$ cat src/rtl/mmio_ctrl_pkg.sv
// Shared definitions for the MEM-stage I/O block: default addresses, register offsets,
// register selectors and the ready/overrun status update rule.
package mmio_ctrl_pkg;

    localparam logic [31:0] DEF_ADDRHEX   = 32'hFFFF_F000;
    localparam logic [31:0] DEF_ADDRLEDR  = 32'hFFFF_F020;
    localparam logic [31:0] DEF_ADDRKEY   = 32'hFFFF_F080;
    localparam logic [31:0] DEF_ADDRSW    = 32'hFFFF_F090;
    localparam logic [31:0] DEF_ADDRTIMER = 32'hFFFF_F100;

    localparam int OFS_DATA = 0;
    localparam int OFS_CTRL = 4;
    localparam int OFS_TCNT = 0;
    localparam int OFS_TLIM = 4;
    localparam int OFS_TCTL = 8;

    localparam int STAT_READY   = 0;
    localparam int STAT_OVERRUN = 2;

    typedef enum logic [3:0] {
        REG_NONE,
        REG_HEX,
        REG_LEDR,
        REG_KDATA,
        REG_KCTRL,
        REG_SDATA,
        REG_SCTRL,
        REG_TCNT,
        REG_TLIM,
        REG_TCTL
    } reg_sel_t;

    typedef struct packed {
        logic overrun;
        logic ready;
    } status_t;

    // An event always wins over clears; overrun only flags data lost without being read.
    function automatic status_t status_next(
        input status_t cur,
        input logic    evt,
        input logic    rd_clr,
        input logic    wr,
        input logic    wr_ready,
        input logic    wr_overrun
    );
        status_t nxt;
        nxt = cur;
        if (rd_clr)
            nxt.ready = 1'b0;
        if (wr && !wr_ready)
            nxt.ready = 1'b0;
        if (wr && !wr_overrun)
            nxt.overrun = 1'b0;
        if (evt) begin
            nxt.ready = 1'b1;
            if (cur.ready && !rd_clr)
                nxt.overrun = 1'b1;
        end
        return nxt;
    endfunction

endpackage

$ cat src/rtl/mmio_ctrl_if.sv
// MEM-stage data access bus as seen by the I/O block: the pipeline drives the access,
// the device block answers with combinational read data and a hit flag.
interface mmio_ctrl_if #(
    parameter int DBITS = 32
);
    logic [DBITS-1:0] addr;
    logic             rd_en;
    logic             wr_en;
    logic [DBITS-1:0] wr_data;
    logic [DBITS-1:0] rd_data;
    logic             io_hit;

    modport master (
        output addr, rd_en, wr_en, wr_data,
        input  rd_data, io_hit
    );

    modport slave (
        input  addr, rd_en, wr_en, wr_data,
        output rd_data, io_hit
    );
endinterface

$ cat src/rtl/mmio_ctrl_input_debounce.sv
// Two-flop synchronizer followed by a per-bit debounce counter; `change` is high on the
// cycle whose closing edge updates the debounced vector.
module input_debounce #(
    parameter int WIDTH     = 4,
    parameter int DEBCYCLES = 100000
) (
    input  logic             clk,
    input  logic             reset,
    input  logic [WIDTH-1:0] raw,
    output logic [WIDTH-1:0] deb,
    output logic             change
);
    localparam int CW = (DEBCYCLES > 1) ? $clog2(DEBCYCLES) : 1;
    localparam logic [CW-1:0] CNT_LAST = CW'(DEBCYCLES - 1);

    logic [WIDTH-1:0] sync_p0;
    logic [WIDTH-1:0] sync_p1;
    logic [WIDTH-1:0] flip;
    logic [CW-1:0]    cnt [WIDTH];

    always_comb begin
        flip = '0;
        for (int i = 0; i < WIDTH; i++)
            flip[i] = (sync_p1[i] != deb[i]) && (cnt[i] == CNT_LAST);
    end

    assign change = |flip;

    always_ff @(posedge clk or posedge reset) begin
        if (reset) begin
            sync_p0 <= '0;
            sync_p1 <= '0;
            deb     <= '0;
            for (int i = 0; i < WIDTH; i++)
                cnt[i] <= '0;
        end else begin
            sync_p0 <= raw;
            sync_p1 <= sync_p0;
            deb     <= deb ^ flip;
            // A matching sample anywhere in the window restarts the count.
            for (int i = 0; i < WIDTH; i++) begin
                if (sync_p1[i] == deb[i] || flip[i])
                    cnt[i] <= '0;
                else
                    cnt[i] <= cnt[i] + CW'(1);
            end
        end
    end

endmodule

$ cat src/rtl/mmio_ctrl.sv
// Memory-mapped device block on the MEM stage: HEX/LEDR outputs, debounced keys and
// switches with ready/overrun status, and a programmable interval timer.
module mmio_ctrl
    import mmio_ctrl_pkg::*;
#(
    parameter int                  DBITS      = 32,
    parameter int                  KEYBITS    = 4,
    parameter int                  SWBITS     = 10,
    parameter int                  HEXBITS    = 24,
    parameter int                  LEDRBITS   = 10,
    parameter logic [HEXBITS-1:0]  HEXRESET   = 24'hFEDEAD,
    parameter int                  DEBCYCLES  = 100000,
    parameter int                  TICKCYCLES = 50000,
    parameter logic [DBITS-1:0]    ADDRHEX    = DBITS'(DEF_ADDRHEX),
    parameter logic [DBITS-1:0]    ADDRLEDR   = DBITS'(DEF_ADDRLEDR),
    parameter logic [DBITS-1:0]    ADDRKEY    = DBITS'(DEF_ADDRKEY),
    parameter logic [DBITS-1:0]    ADDRSW     = DBITS'(DEF_ADDRSW),
    parameter logic [DBITS-1:0]    ADDRTIMER  = DBITS'(DEF_ADDRTIMER)
) (
    input  logic                clk,
    input  logic                reset,
    mmio_ctrl_if.slave          bus,
    input  logic [KEYBITS-1:0]  key_n,
    input  logic [SWBITS-1:0]   sw,
    output logic [HEXBITS-1:0]  hex,
    output logic [LEDRBITS-1:0] ledr
);
    localparam logic [DBITS-1:0] A_KDATA = ADDRKEY   + DBITS'(OFS_DATA);
    localparam logic [DBITS-1:0] A_KCTRL = ADDRKEY   + DBITS'(OFS_CTRL);
    localparam logic [DBITS-1:0] A_SDATA = ADDRSW    + DBITS'(OFS_DATA);
    localparam logic [DBITS-1:0] A_SCTRL = ADDRSW    + DBITS'(OFS_CTRL);
    localparam logic [DBITS-1:0] A_TCNT  = ADDRTIMER + DBITS'(OFS_TCNT);
    localparam logic [DBITS-1:0] A_TLIM  = ADDRTIMER + DBITS'(OFS_TLIM);
    localparam logic [DBITS-1:0] A_TCTL  = ADDRTIMER + DBITS'(OFS_TCTL);
    localparam int PW = (TICKCYCLES > 1) ? $clog2(TICKCYCLES) : 1;

    reg_sel_t            sel;
    logic [DBITS-1:0]    rdata;
    logic [HEXBITS-1:0]  hex_q;
    logic [LEDRBITS-1:0] ledr_q;
    logic [KEYBITS-1:0]  key_deb;
    logic [SWBITS-1:0]   sw_deb;
    logic                key_change;
    logic                sw_change;
    status_t             kstat, sstat, tstat;
    logic [PW-1:0]       pre_q;
    logic [DBITS-1:0]    tcnt_q;
    logic [DBITS-1:0]    tlim_q;
    logic                tick;
    logic                t_evt;
    logic                wr_tcnt, wr_tlim;

    input_debounce #(.WIDTH(KEYBITS), .DEBCYCLES(DEBCYCLES)) u_key_deb (
        .clk    (clk),
        .reset  (reset),
        .raw    (~key_n),
        .deb    (key_deb),
        .change (key_change)
    );

    input_debounce #(.WIDTH(SWBITS), .DEBCYCLES(DEBCYCLES)) u_sw_deb (
        .clk    (clk),
        .reset  (reset),
        .raw    (sw),
        .deb    (sw_deb),
        .change (sw_change)
    );

    always_comb begin
        sel = REG_NONE;
        if      (bus.addr == ADDRHEX)  sel = REG_HEX;
        else if (bus.addr == ADDRLEDR) sel = REG_LEDR;
        else if (bus.addr == A_KDATA)  sel = REG_KDATA;
        else if (bus.addr == A_KCTRL)  sel = REG_KCTRL;
        else if (bus.addr == A_SDATA)  sel = REG_SDATA;
        else if (bus.addr == A_SCTRL)  sel = REG_SCTRL;
        else if (bus.addr == A_TCNT)   sel = REG_TCNT;
        else if (bus.addr == A_TLIM)   sel = REG_TLIM;
        else if (bus.addr == A_TCTL)   sel = REG_TCTL;
    end

    function automatic logic [DBITS-1:0] stat_word(input status_t s);
        logic [DBITS-1:0] w;
        w               = '0;
        w[STAT_READY]   = s.ready;
        w[STAT_OVERRUN] = s.overrun;
        return w;
    endfunction

    always_comb begin
        rdata = '0;
        case (sel)
            REG_HEX:   rdata = DBITS'(hex_q);
            REG_LEDR:  rdata = DBITS'(ledr_q);
            REG_KDATA: rdata = DBITS'(key_deb);
            REG_KCTRL: rdata = stat_word(kstat);
            REG_SDATA: rdata = DBITS'(sw_deb);
            REG_SCTRL: rdata = stat_word(sstat);
            REG_TCNT:  rdata = tcnt_q;
            REG_TLIM:  rdata = tlim_q;
            REG_TCTL:  rdata = stat_word(tstat);
            default:   rdata = '0;
        endcase
    end

    assign bus.rd_data = rdata;
    assign bus.io_hit  = (sel != REG_NONE);
    assign hex         = hex_q;
    assign ledr        = ledr_q;

    assign wr_tcnt = bus.wr_en && (sel == REG_TCNT);
    assign wr_tlim = bus.wr_en && (sel == REG_TLIM);
    assign tick    = (pre_q == PW'(TICKCYCLES - 1));
    // Software writes to the counter or limit override a coincident tick entirely.
    assign t_evt   = tick && (tlim_q != '0) && (tcnt_q == tlim_q - DBITS'(1)) &&
                     !wr_tcnt && !wr_tlim;

    always_ff @(posedge clk or posedge reset) begin
        if (reset) begin
            hex_q  <= HEXRESET;
            ledr_q <= '0;
        end else if (bus.wr_en) begin
            if (sel == REG_HEX)
                hex_q <= bus.wr_data[HEXBITS-1:0];
            if (sel == REG_LEDR)
                ledr_q <= bus.wr_data[LEDRBITS-1:0];
        end
    end

    always_ff @(posedge clk or posedge reset) begin
        if (reset) begin
            pre_q  <= '0;
            tcnt_q <= '0;
            tlim_q <= '0;
        end else if (wr_tlim) begin
            tlim_q <= bus.wr_data;
            tcnt_q <= '0;
            pre_q  <= '0;
        end else if (wr_tcnt) begin
            tcnt_q <= bus.wr_data;
            pre_q  <= '0;
        end else begin
            pre_q <= tick ? '0 : pre_q + PW'(1);
            if (tick)
                tcnt_q <= t_evt ? '0 : tcnt_q + DBITS'(1);
        end
    end

    always_ff @(posedge clk or posedge reset) begin
        if (reset) begin
            kstat <= '0;
            sstat <= '0;
            tstat <= '0;
        end else begin
            kstat <= status_next(kstat, key_change, bus.rd_en && (sel == REG_KDATA),
                                 bus.wr_en && (sel == REG_KCTRL),
                                 bus.wr_data[STAT_READY], bus.wr_data[STAT_OVERRUN]);
            sstat <= status_next(sstat, sw_change, bus.rd_en && (sel == REG_SDATA),
                                 bus.wr_en && (sel == REG_SCTRL),
                                 bus.wr_data[STAT_READY], bus.wr_data[STAT_OVERRUN]);
            tstat <= status_next(tstat, t_evt, 1'b0,
                                 bus.wr_en && (sel == REG_TCTL),
                                 bus.wr_data[STAT_READY], bus.wr_data[STAT_OVERRUN]);
        end
    end

endmodule

$ cat src/flat_wrapper.sv
// flat-port wrapper written by rule: the top's interface ports become plain ports
module mmio_ctrl_flat import mmio_ctrl_pkg::*;
#(
    parameter int                  DBITS      = 32,
    parameter int                  KEYBITS    = 4,
    parameter int                  SWBITS     = 10,
    parameter int                  HEXBITS    = 24,
    parameter int                  LEDRBITS   = 10,
    parameter logic [HEXBITS-1:0]  HEXRESET   = 24'hFEDEAD,
    parameter int                  DEBCYCLES  = 100000,
    parameter int                  TICKCYCLES = 50000,
    parameter logic [DBITS-1:0]    ADDRHEX    = DBITS'(DEF_ADDRHEX),
    parameter logic [DBITS-1:0]    ADDRLEDR   = DBITS'(DEF_ADDRLEDR),
    parameter logic [DBITS-1:0]    ADDRKEY    = DBITS'(DEF_ADDRKEY),
    parameter logic [DBITS-1:0]    ADDRSW     = DBITS'(DEF_ADDRSW),
    parameter logic [DBITS-1:0]    ADDRTIMER  = DBITS'(DEF_ADDRTIMER)
)
  (clk, reset, key_n, sw, hex, ledr, bus_addr, bus_rd_en, bus_wr_en, bus_wr_data, bus_rd_data, bus_io_hit);
  mmio_ctrl_if #(.DBITS(DBITS)) bus_i ();
  input  logic clk;
  input  logic reset;
  input  logic [KEYBITS-1:0] key_n;
  input  logic [SWBITS-1:0] sw;
  output logic [HEXBITS-1:0] hex;
  output logic [LEDRBITS-1:0] ledr;
  input wire logic [$bits(bus_i.addr)-1:0] bus_addr;
  input wire logic [$bits(bus_i.rd_en)-1:0] bus_rd_en;
  input wire logic [$bits(bus_i.wr_en)-1:0] bus_wr_en;
  input wire logic [$bits(bus_i.wr_data)-1:0] bus_wr_data;
  output wire logic [$bits(bus_i.rd_data)-1:0] bus_rd_data;
  output wire logic [$bits(bus_i.io_hit)-1:0] bus_io_hit;
  assign bus_i.addr = bus_addr;
  assign bus_i.rd_en = bus_rd_en;
  assign bus_i.wr_en = bus_wr_en;
  assign bus_i.wr_data = bus_wr_data;
  assign bus_rd_data = bus_i.rd_data;
  assign bus_io_hit = bus_i.io_hit;
  mmio_ctrl #(.DBITS(DBITS), .KEYBITS(KEYBITS), .SWBITS(SWBITS), .HEXBITS(HEXBITS), .LEDRBITS(LEDRBITS), .HEXRESET(HEXRESET), .DEBCYCLES(DEBCYCLES), .TICKCYCLES(TICKCYCLES), .ADDRHEX(ADDRHEX), .ADDRLEDR(ADDRLEDR), .ADDRKEY(ADDRKEY), .ADDRSW(ADDRSW), .ADDRTIMER(ADDRTIMER)) u_core (.clk(clk), .reset(reset), .bus(bus_i), .key_n(key_n), .sw(sw), .hex(hex), .ledr(ledr));
endmodule
$ cat config.mk
export PLATFORM = ihp-sg13g2
export DESIGN_NAME = mmio_ctrl_flat
export DESIGN_NICKNAME = d
export VERILOG_FILES = /design/src/rtl/mmio_ctrl_pkg.sv /design/src/rtl/mmio_ctrl_if.sv /design/src/rtl/mmio_ctrl_input_debounce.sv /design/src/rtl/mmio_ctrl.sv /design/src/flat_wrapper.sv
export SDC_FILE = /design/constraint.sdc
export NUM_CORES = 1
export LEC_CHECK = 0
export BUFFER_PORTS_ARGS = -buffer_cell sg13g2_buf_2
export CORE_ASPECT_RATIO = 0.5
export CORE_UTILIZATION = 30
export DETAILED_ROUTE_END_ITERATION = 8
export PLACE_DENSITY = 0.58
export SKIP_CTS_REPAIR_TIMING = 1
export SLEW_MARGIN = 0
export SYNTH_ARGS = -nofsm -noshare
export SYNTH_HDL_FRONTEND = slang
export SYNTH_SLANG_ARGS = --single-unit
$ cat constraint.sdc
create_clock -name clk -period 24 [get_ports clk]
set_input_delay 4.8 -clock clk [delete_from_list [all_inputs] [get_ports clk]]
set_output_delay 4.8 -clock clk [all_outputs]
set_load 0.01 [all_outputs]
==> flow_metrics.py, run 1 <==
metrics = {
    "detailed_routing": {
        "dr.first_iter.drc_count": 786,
        "dr.pass1.iters": 4,
        "viasPerCell": 6.48,
        "drc": 0,
        "wl_mm": 68.4,
        "vias": 15238,
        "postRouteAntennaNets": 0,
        "wire_per_inst_um": 29.1,
    },
    "logic_synthesis": {
        "synthTopCellsByArea": "dfrbpq_1, xnor2_1, nor2_1, xor2_1, buf_1",
        "yosys_warnings": 1,
        "syn_inst": 2278,
        "ys_types": 33,
        "yosysTopAreaCell": "dfrbpq_1",
        "synth-seq-area-share": 0.511,
        "synth_common_cells": "dfrbpq_1, nor2_1, buf_1, nand2_1, xnor2_1",
        "synth_seq_cells": 400,
        "yosysTopAreaCellShare": 0.511,
        "syn_nets": 2360,
        "synth.avg_cell_area_um2": 16.8,
        "synth.cell_area_um2": 38400,
        "synth_ff_type": "dfrbpq_1",
        "synth.most_common_cell": "dfrbpq_1",
    },
    "worst_setup_path": {
        "crit_required_ns": 19.20,
        "crit_buf_inv": 5,
        "worstSetupEndpointType": "primary output",
        "slowest_stage": "nor4_1",
        "worstSetupPathType": "in -> out",
        "cp_top_family": "simple AND/OR/NAND/NOR gates",
        "critPathLaunch": "bus_addr[19]",
        "cp-start-kind": "input pin",
        "path_cells": "buf_2 > nand4_1 > nor4_1 > nand3_1 > nor4_1 > buf_1 > buf_1 > buf_1 > a22oi_1 > o21ai_1 > buf_2",
        "crit-reg2reg-launch": "u_core.tlim_q[0]",
        "cp_max_fo": 8,
        "cp.arrival_ns": 7.21,
        "path_common_cell": "buf_1",
        "crit_path_max_incr_delay_ns": 0.51,
    },
    "die": {
        "num_rows": 66,
        "die_area_um2": 156000,
        "io_pins": 149,
        "core_um2": 126000,
        "initial_core_util": 0.304,
        "die_w_um": 541,
        "die_h_um": 288,
        "tap_cells": 0,
    },
    "sta": {
        "fin_skew_ns": 0.0104,
        "slew_headroom": 0.700,
        "fin_tns_setup_ns": 0,
        "drv_fanout": 0,
        "period_share": 0.500,
        "rsz0062_at_grt": "no",
        "finalHoldViolCount": 0,
        "fmax_mhz": 83.3,
        "maxSlewViolCount": 0,
        "setup_viol": 0,
        "worst_pin_slew_ns": 0.753,
        "period_needed_ns": 12.01,
    },
    "grt": {
        "grt_max_degree": 9,
        "antenna_found_initial": 0,
        "track_usage": 0.0559,
        "overflow": 0,
        "grt_pass1_vias": 15629,
        "grt_pass1_wl_mm": 106,
    },
    "clock_tree": {
        "numCtsBuffers": 59,
        "cts_tree": "built",
        "htreeDepth": 3,
        "cts_root_buf": "buf_16",
        "clk_pin_slew_ns": 0.02,
        "insertion_delay_ns": 0.29,
        "cts_buffer_depth": 3,
        "clock-sinks": 400,
    },
    "min_path": {
        "min_from": "u_core.u_key_deb.sync_p0[2]",
        "hp-class": "reg -> reg",
    },
    "flow_run": {
        "maxCapViolations": 0,
    },
    "pwr": {
        "p_leak_nw": 5520,
        "irDropWorstVdd_v": 0.000502,
        "power.density_nw_per_um2": 37.2,
    },
    "layout": {
        "fin_nets": 2431,
        "area_delta_synth_final_pct": 7.61,
        "final_layout_size_suffix_gt1_frac": 0.0960,
        "n_antenna_cell": 0,
        "final_cell_area_um2": 41300,
        "fillerInstances": 8063,
    },
    "placed_design": {
        "place_congestion": 0.439,
        "io_buffers": 148,
        "place_hpwl_mm": 52.5,
        "placed_area_um2": 38400,
    },
    "outcome": {
        "outcome": "completed",
    },
}
## sequential cells by signal, summed over array words and instances, names as in the netlist
| signal | cells |
|---|---|
| u_core.u_sw_deb.cnt | 170 |
| u_core.pre_q | 16 |
| u_core.kstat | 2 |
| u_core.ledr | 10 |
| u_core.u_key_deb.sync_p1 | 4 |
| u_core.u_sw_deb.sync_p0 | 10 |
| u_core.tlim_q | 32 |
| u_core.u_sw_deb.deb | 10 |
| u_core.hex | 24 |
| u_core.sstat | 2 |
| u_core.u_key_deb.deb | 4 |
| u_core.u_key_deb.sync_p0 | 4 |
| u_core.u_key_deb.cnt | 68 |
| u_core.tstat | 2 |
| u_core.tcnt_q | 32 |
| u_core.u_sw_deb.sync_p1 | 10 |
## path summary, 6_finish.rpt
check	cells after the start	slack (ns)	to
setup / recovery	11	11.99	bus_rd_data[12]
hold / removal	0	0.19	u_core.u_key_deb.sync_p1[2]
setup reg to reg	11	20.82	u_core.tcnt_q[31]
hold reg to reg	0	0.19	u_core.u_key_deb.sync_p1[2]
max in group asynchronous	9	17.44	u_core.u_sw_deb.sync_p0[3]
min in group asynchronous	2	4.76	u_core.u_sw_deb.sync_p0[7]
## layout make-up
cell class | instances | area (um^2) | share of cell area
clock buffers | 65 | 2950 | 0.0714
inverters | 103 | 561 | 0.0136
multi-input cells | 1494 | 15800 | 0.383
flip-flops and latches | 400 | 19600 | 0.474
repair buffers | 291 | 2380 | 0.0576
## where the power goes
part,switching (W),internal (W)
sequential,0.00000424,0.000904
combinational,0.0000199,0.0000102
clock,0.000201,0.000393
total,0.000225,0.00131
## layer usage
layer,track usage,vias up,part of all wire,wire length (um)
Metal1,-,7906,-,-
Metal2,0.150,7054,0.58,39300
Metal3,0.0808,276,0.40,27200
Metal4,0,2,0.027,1850
Metal5,0,-,0.000029,2
## cells in the final DEF, fill, tap and decap left out
cell type  count
or3_1          9
nor2b_1        9
a21o_1         2
and4_1        55
dfrbpq_1     400
xor2_1       145
nor2_1       304
nor3_2         4
xnor2_1      157
a221oi_1       6
nand4_1       50
nor2_2         2
or4_1          9
and3_1        18
a21oi_1       20
o21ai_1       99
and2_1        49
nand3_1       86
nand2_1      188
nor3_1        34
a22oi_1       54
buf_1        143
nor4_2         7
inv_1        103
mux2_1        63
nand3b_1       8
nand2b_1      25
nor4_1        63
buf_16        65
buf_2        148
or2_1         28
## cells by family (layout without fill, tap and decap cells)
group | after synthesis | after routing | share of synthesized area
buf+inv | 384 | 459 | 0.0774
flops | 400 | 400 | 0.511
xor+xnor | 302 | 302 | 0.114
mux | 63 | 63 | 0.0298
simple gates | 948 | 948 | 0.222
compound gates | 181 | 181 | 0.0463
## stage by stage
stage / utilization / hold WS (ns) / instances / total power [W] / worst slack [ns]
2_1_floorplan: - / 0.184 / 2278 / 0.000951 / 12.26
3_3_place_gp: 0.304 / 0.185 / 2288 / 0.000946 / 12.05
3_5_place_dp: 0.304 / 0.184 / 2288 / 0.000947 / 12.03
4_1_cts: 0.328 / 0.167 / 2353 / 0.00154 / 12.02
5_1_grt: 0.328 / 0.187 / 2353 / 0.00157 / 11.77
6_report: 0.328 / 0.190 / 2353 / 0.00154 / 11.99
(Power assumes the default switching activity.)
==> inputs of run 2 (changes only) <==
--- a/config.mk
+++ b/config.mk
@@ -9,7 +9,7 @@
 export CORE_ASPECT_RATIO = 0.5
 export CORE_UTILIZATION = 30
 export DETAILED_ROUTE_END_ITERATION = 8
-export PLACE_DENSITY = 0.58
+export PLACE_DENSITY = 0.6
 export SKIP_CTS_REPAIR_TIMING = 1
 export SLEW_MARGIN = 0
 export SYNTH_ARGS = -nofsm -noshare
==> constraint.sdc (replaced) <==
create_clock -name clk -period 10.8 [get_ports clk]
set_input_delay 2.16 -clock clk [delete_from_list [all_inputs] [get_ports clk]]
set_output_delay 2.16 -clock clk [all_outputs]
set_load 0.01 [all_outputs]
==> run 2 against run 1 <==
Critical endpoint is now bus_rd_data[17]. Sequential share of layout area barely moved. First-iteration DRC count fell by 17%. Worst setup slack got worse by 7.6 ns. Routed wire length fell by 0.31%. Cell count barely moved.
==> flow_metrics.py, run 2 (same netlist as run 1, synthesis figures left out) <==
metrics = {
    "clock_tree": {
        "cts_tree": "built",
        "cts_buffer_depth": 3,
        "clock-sinks": 400,
        "numCtsBuffers": 59,
        "htreeDepth": 3,
        "cts_root_buf": "buf_16",
        "clk_pin_slew_ns": 0.03,
        "insertion_delay_ns": 0.29,
    },
    "detailed_routing": {
        "dr.first_iter.drc_count": 653,
        "dr.pass1.iters": 5,
        "wl_mm": 68.2,
        "top_layer": "Metal5",
        "viasPerCell": 6.47,
        "drc": 0,
        "vias": 15226,
        "postRouteAntennaNets": 0,
        "wl_metal2_mm": 39.4,
        "dr_wl_metal3_mm": 26.6,
        "wire_per_inst_um": 29.0,
        "wl_metal4_mm": 2.15,
    },
    "layout": {
        "multi_input_area_um2": 15800,
        "register_area_um2": 19600,
        "largest_register_ffs": 170,
        "final_cell_mix": "dfrbpq_1, nor2_1, nand2_1",
        "largestRegisters": "u_core.u_sw_deb.cnt x170, u_core.u_key_deb.cnt x68",
        "final_layout_size_suffix_gt1_frac": 0.0960,
        "layout_commonest_cell": "dfrbpq_1",
        "fin_nets": 2433,
        "final_core_util": 0.328,
        "area_delta_synth_final_pct": 7.64,
        "fillerInstances": 8068,
        "largest-register": "u_core.u_sw_deb.cnt",
        "n_antenna_cell": 0,
    },
    "sta": {
        "fin_tns_setup_ns": 0,
        "finalHoldViolCount": 0,
        "maxSlewViolCount": 0,
        "fin_ws_ns": 4.41,
        "slew_headroom": 0.656,
        "period_needed_ns": 6.39,
        "worst_pin_slew_ns": 0.862,
        "rsz0062_at_grt": "no",
        "setup_viol": 0,
        "fin_skew_ns": 0.00973,
        "drv_fanout": 0,
        "period_share": 0.591,
        "fmax_mhz": 157,
    },
    "placed_design": {
        "dp_slack_ns": 4.44,
        "io_buffers": 148,
        "place_hpwl_mm": 52.6,
        "place_congestion": 0.436,
    },
    "grt": {
        "overflow": 0,
        "antenna_found_initial": 1,
        "grt_max_degree": 9,
        "grt_pass1_vias": 15601,
        "grt_pass1_wl_mm": 106,
        "track_usage": 0.0554,
    },
    "die": {
        "tap_cells": 0,
        "die_area_um2": 156000,
        "initial_core_util": 0.304,
        "num_rows": 66,
        "core_um2": 126000,
        "die_h_um": 288,
        "io_pins": 149,
        "die_w_um": 541,
    },
    "pwr": {
        "p_leak_nw": 5520,
        "irDropWorstVdd_v": 0.00235,
        "power_w": 0.00341,
        "power.density_nw_per_um2": 82.6,
    },
    "worst_setup_path": {
        "crit_required_ns": 8.64,
        "worstSetupEndpointType": "primary output",
        "cp-start-kind": "input pin",
        "cp_max_fo": 8,
        "worstRegToRegCells": 11,
        "cp.arrival_ns": 4.23,
        "worstSetupPathType": "in -> out",
    },
    "outcome": {
        "outcome": "completed",
    },
    "flow_run": {
        "maxCapViolations": 0,
    },
    "min_path": {
        "holdPathStages": 0,
        "hp-class": "reg -> reg",
    },
}
[run 2: worst paths after layout]
kind | from | endpoint | slack (ns)
worst max-delay path | bus_addr[19] | bus_rd_data[17] | 4.41
worst min-delay path | u_core.u_sw_deb.sync_p0[3] | u_core.u_sw_deb.sync_p1[3] | 0.19
worst max register to register | u_core.tlim_q[0] | u_core.tcnt_q[31] | 7.53
worst min register to register | u_core.u_sw_deb.sync_p0[3] | u_core.u_sw_deb.sync_p1[3] | 0.19
max in group asynchronous | reset | u_core.tlim_q[29] | 6.64
min in group asynchronous | reset | u_core.u_sw_deb.cnt[136] | 2.17
[run 2: metal layers]
layer / global-route usage / vias up
Metal1: - / 7905
Metal5: 0 / -
Metal4: 0.00131 / 4
Metal2: 0.150 / 7027
Metal3: 0.0788 / 290
[run 2: where the power goes]
group / total, W / switching (W) / internal, W
Combinational: 0.0000661 / 0.0000431 / 0.0000228
Clock: 0.00133 / 0.000447 / 0.000874
Sequential: 0.00202 / 0.00000921 / 0.00201
Total: 0.00341 / 0.000499 / 0.00291
[run 2: worst max-delay path, cell delays in order]
cell and delay, ns:
buf_2 0.05, nand4_1 0.11, nor4_1 0.16, nand3_1 0.17
buf_1 0.18, nor4_1 0.31, buf_1 0.34, buf_1 0.24
buf_1 0.20, a22oi_1 0.12, o21ai_1 0.06, buf_2 0.11
[run 2: final cells by class]
| type | count | area share |
|---|---|---|
| clock buffer | 65 | 0.0714 |
| inverter | 103 | 0.0136 |
| multi-input combinational | 1494 | 0.383 |
| sequential | 400 | 0.474 |
| timing repair buffer | 293 | 0.0580 |
[run 2: through the flow]
stage	instance area [um^2]	hold slack, ns	std cells
after floorplan	38400	0.184	2278
after global placement	38400	0.185	2290
after detailed placement	38400	0.184	2290
after CTS	41300	0.177	2355
after global routing	41300	0.190	2355
final	41300	0.189	2355
==> inputs of run 3 (changes only) <==
==> constraint.sdc (replaced) <==
create_clock -name clk -period 5.24 [get_ports clk]
set_input_delay 1.048 -clock clk [delete_from_list [all_inputs] [get_ports clk]]
set_output_delay 1.048 -clock clk [all_outputs]
set_load 0.01 [all_outputs]
==> run 3 against run 2 <==
Global-route usage barely moved. Routed wire length about the same. Largest cell class unchanged. Critical path depth shrank 2. Die area is the same. Core utilization about the same.
==> flow_metrics.py, run 3 (same netlist as run 1, synthesis figures left out) <==
metrics = {
    "outcome": {
        "outcome": "completed",
    },
    "layout": {
        "final_layout_size_suffix_gt1_frac": 0.0964,
        "largestRegisters": "u_core.u_sw_deb.cnt x170, u_core.u_key_deb.cnt x68",
        "multi_input_area_um2": 15800,
        "area_delta_synth_final_pct": 7.65,
        "fillerInstances": 8045,
        "final_cells": 2355,
        "n_antenna_cell": 0,
        "register_area_um2": 19600,
        "final_cell_mix": "dfrbpq_1, nor2_1, nand2_1",
        "largest_register_ffs": 170,
        "layout_commonest_cell": "dfrbpq_1",
        "fin_nets": 2433,
        "largest-register": "u_core.u_sw_deb.cnt",
    },
    "sta": {
        "fmax_mhz": 228,
        "setup_viol": 0,
        "slew_headroom": 0.675,
        "rsz0062_at_grt": "no",
        "period_share": 0.836,
        "period_needed_ns": 4.38,
        "finalHoldViolCount": 0,
        "drv_fanout": 0,
        "maxSlewViolCount": 0,
        "fin_skew_ns": 0.0128,
        "worst_pin_slew_ns": 0.815,
        "fin_tns_setup_ns": 0,
    },
    "placed_design": {
        "dpl.cell_count": 2290,
        "place_hpwl_mm": 52.6,
        "place_congestion": 0.450,
        "io_buffers": 148,
    },
    "grt": {
        "track_usage": 0.0554,
        "grt_max_degree": 9,
        "antenna_found_initial": 0,
        "grt_pass1_wl_mm": 105,
        "grt_pass1_vias": 15478,
        "overflow": 0,
    },
    "detailed_routing": {
        "drc": 0,
        "viasPerCell": 6.46,
        "postRouteAntennaNets": 0,
        "vias": 15224,
        "wl_mm": 68.2,
        "dr.pass1.iters": 5,
        "wire_per_inst_um": 29.0,
        "dr.first_iter.drc_count": 866,
    },
    "worst_setup_path": {
        "cp-start-kind": "input pin",
        "worstSetupPathType": "in -> out",
        "cp_max_fo": 8,
        "slowest_stage": "nand3_1",
        "rrSetupSlack_ns": 2.05,
        "cp.arrival_ns": 3.33,
        "path_cells": "buf_2 > nand2b_1 > nor4_1 > nand3_1 > buf_1 > nor4_1 > nand2b_1 > buf_1 > o21ai_1 > buf_2",
        "crit_buf_inv": 4,
        "crit_required_ns": 4.19,
        "worstSetupEndpointType": "primary output",
        "cp_top_family": "simple AND/OR/NAND/NOR gates",
        "crit_path_max_incr_delay_ns": 0.48,
    },
    "die": {
        "num_rows": 66,
        "die_h_um": 288,
        "die_area_um2": 156000,
        "io_pins": 149,
        "initial_core_util": 0.304,
        "die_w_um": 541,
        "core_um2": 126000,
        "tap_cells": 0,
    },
    "pwr": {
        "power_w": 0.00702,
        "power.density_nw_per_um2": 170,
        "p_leak_nw": 5520,
        "irDropWorstVdd_v": 0.00311,
    },
    "min_path": {
        "hp-class": "reg -> reg",
    },
    "flow_run": {
        "maxCapViolations": 0,
    },
    "clock_tree": {
        "clock-sinks": 400,
        "cts_root_buf": "buf_16",
        "htreeDepth": 3,
        "numCtsBuffers": 59,
        "cts_buffer_depth": 3,
        "insertion_delay_ns": 0.29,
        "cts_tree": "built",
        "clk_pin_slew_ns": 0.02,
    },
}
[run 3: worst paths after layout]
kind                                             from                    endpoint  depth (start not counted)
min in group asynchronous                       reset    u_core.u_sw_deb.cnt[146]                          2
max in group asynchronous                       reset    u_core.u_key_deb.cnt[30]                          7
hold reg to reg            u_core.u_sw_deb.sync_p0[1]  u_core.u_sw_deb.sync_p1[1]                          0
setup / recovery                          bus_addr[9]             bus_rd_data[11]                         10
hold / removal             u_core.u_sw_deb.sync_p0[1]  u_core.u_sw_deb.sync_p1[1]                          0
setup reg to reg                     u_core.tlim_q[0]           u_core.tcnt_q[31]                         11
[run 3: cell type report]
cell class              instances  share of cell area
repair buffers                293              0.0580
flip-flops and latches        400               0.474
multi-input cells            1494               0.383
clock buffers                  65              0.0714
inverters                     103              0.0136
[run 3: report_power, final]
group          switching [W]  internal, W
Clock               0.000918      0.00180
Sequential         0.0000191      0.00414
Combinational      0.0000897    0.0000468
[run 3: worst register-to-register path, stage by stage, from the launching register on]
cell and delay [ns]:
dfrbpq_1 0.24, nor4_2 0.43, nand2_1 0.43, nor4_1 0.35
mux2_1 0.23, o21ai_1 0.08, nor2b_1 0.15, nand4_1 0.45
buf_1 0.27, buf_1 0.22, a221oi_1 0.18, nor2_1 0.06
[run 3: per-layer routing]
layer / wire length (um) / vias to the layer above / GRT usage
Metal1: - / 7910 / -
Metal2: 39800 / 7013 / 0.149
Metal3: 26500 / 297 / 0.0789
Metal4: 1910 / 4 / 0.00115
Metal5: 35 / - / 0
[run 3: per-stage QoR]
stage,worst slack [ns],cell area (um^2),hold WS (ns),utilization
floorplan,0.594,38400,0.184,-
global placement,0.867,38400,0.184,0.304
detailed placement,0.781,38400,0.184,0.304
CTS,0.781,41300,0.184,0.328
global route,0.561,41300,0.192,0.328
finish,0.857,41300,0.189,0.328
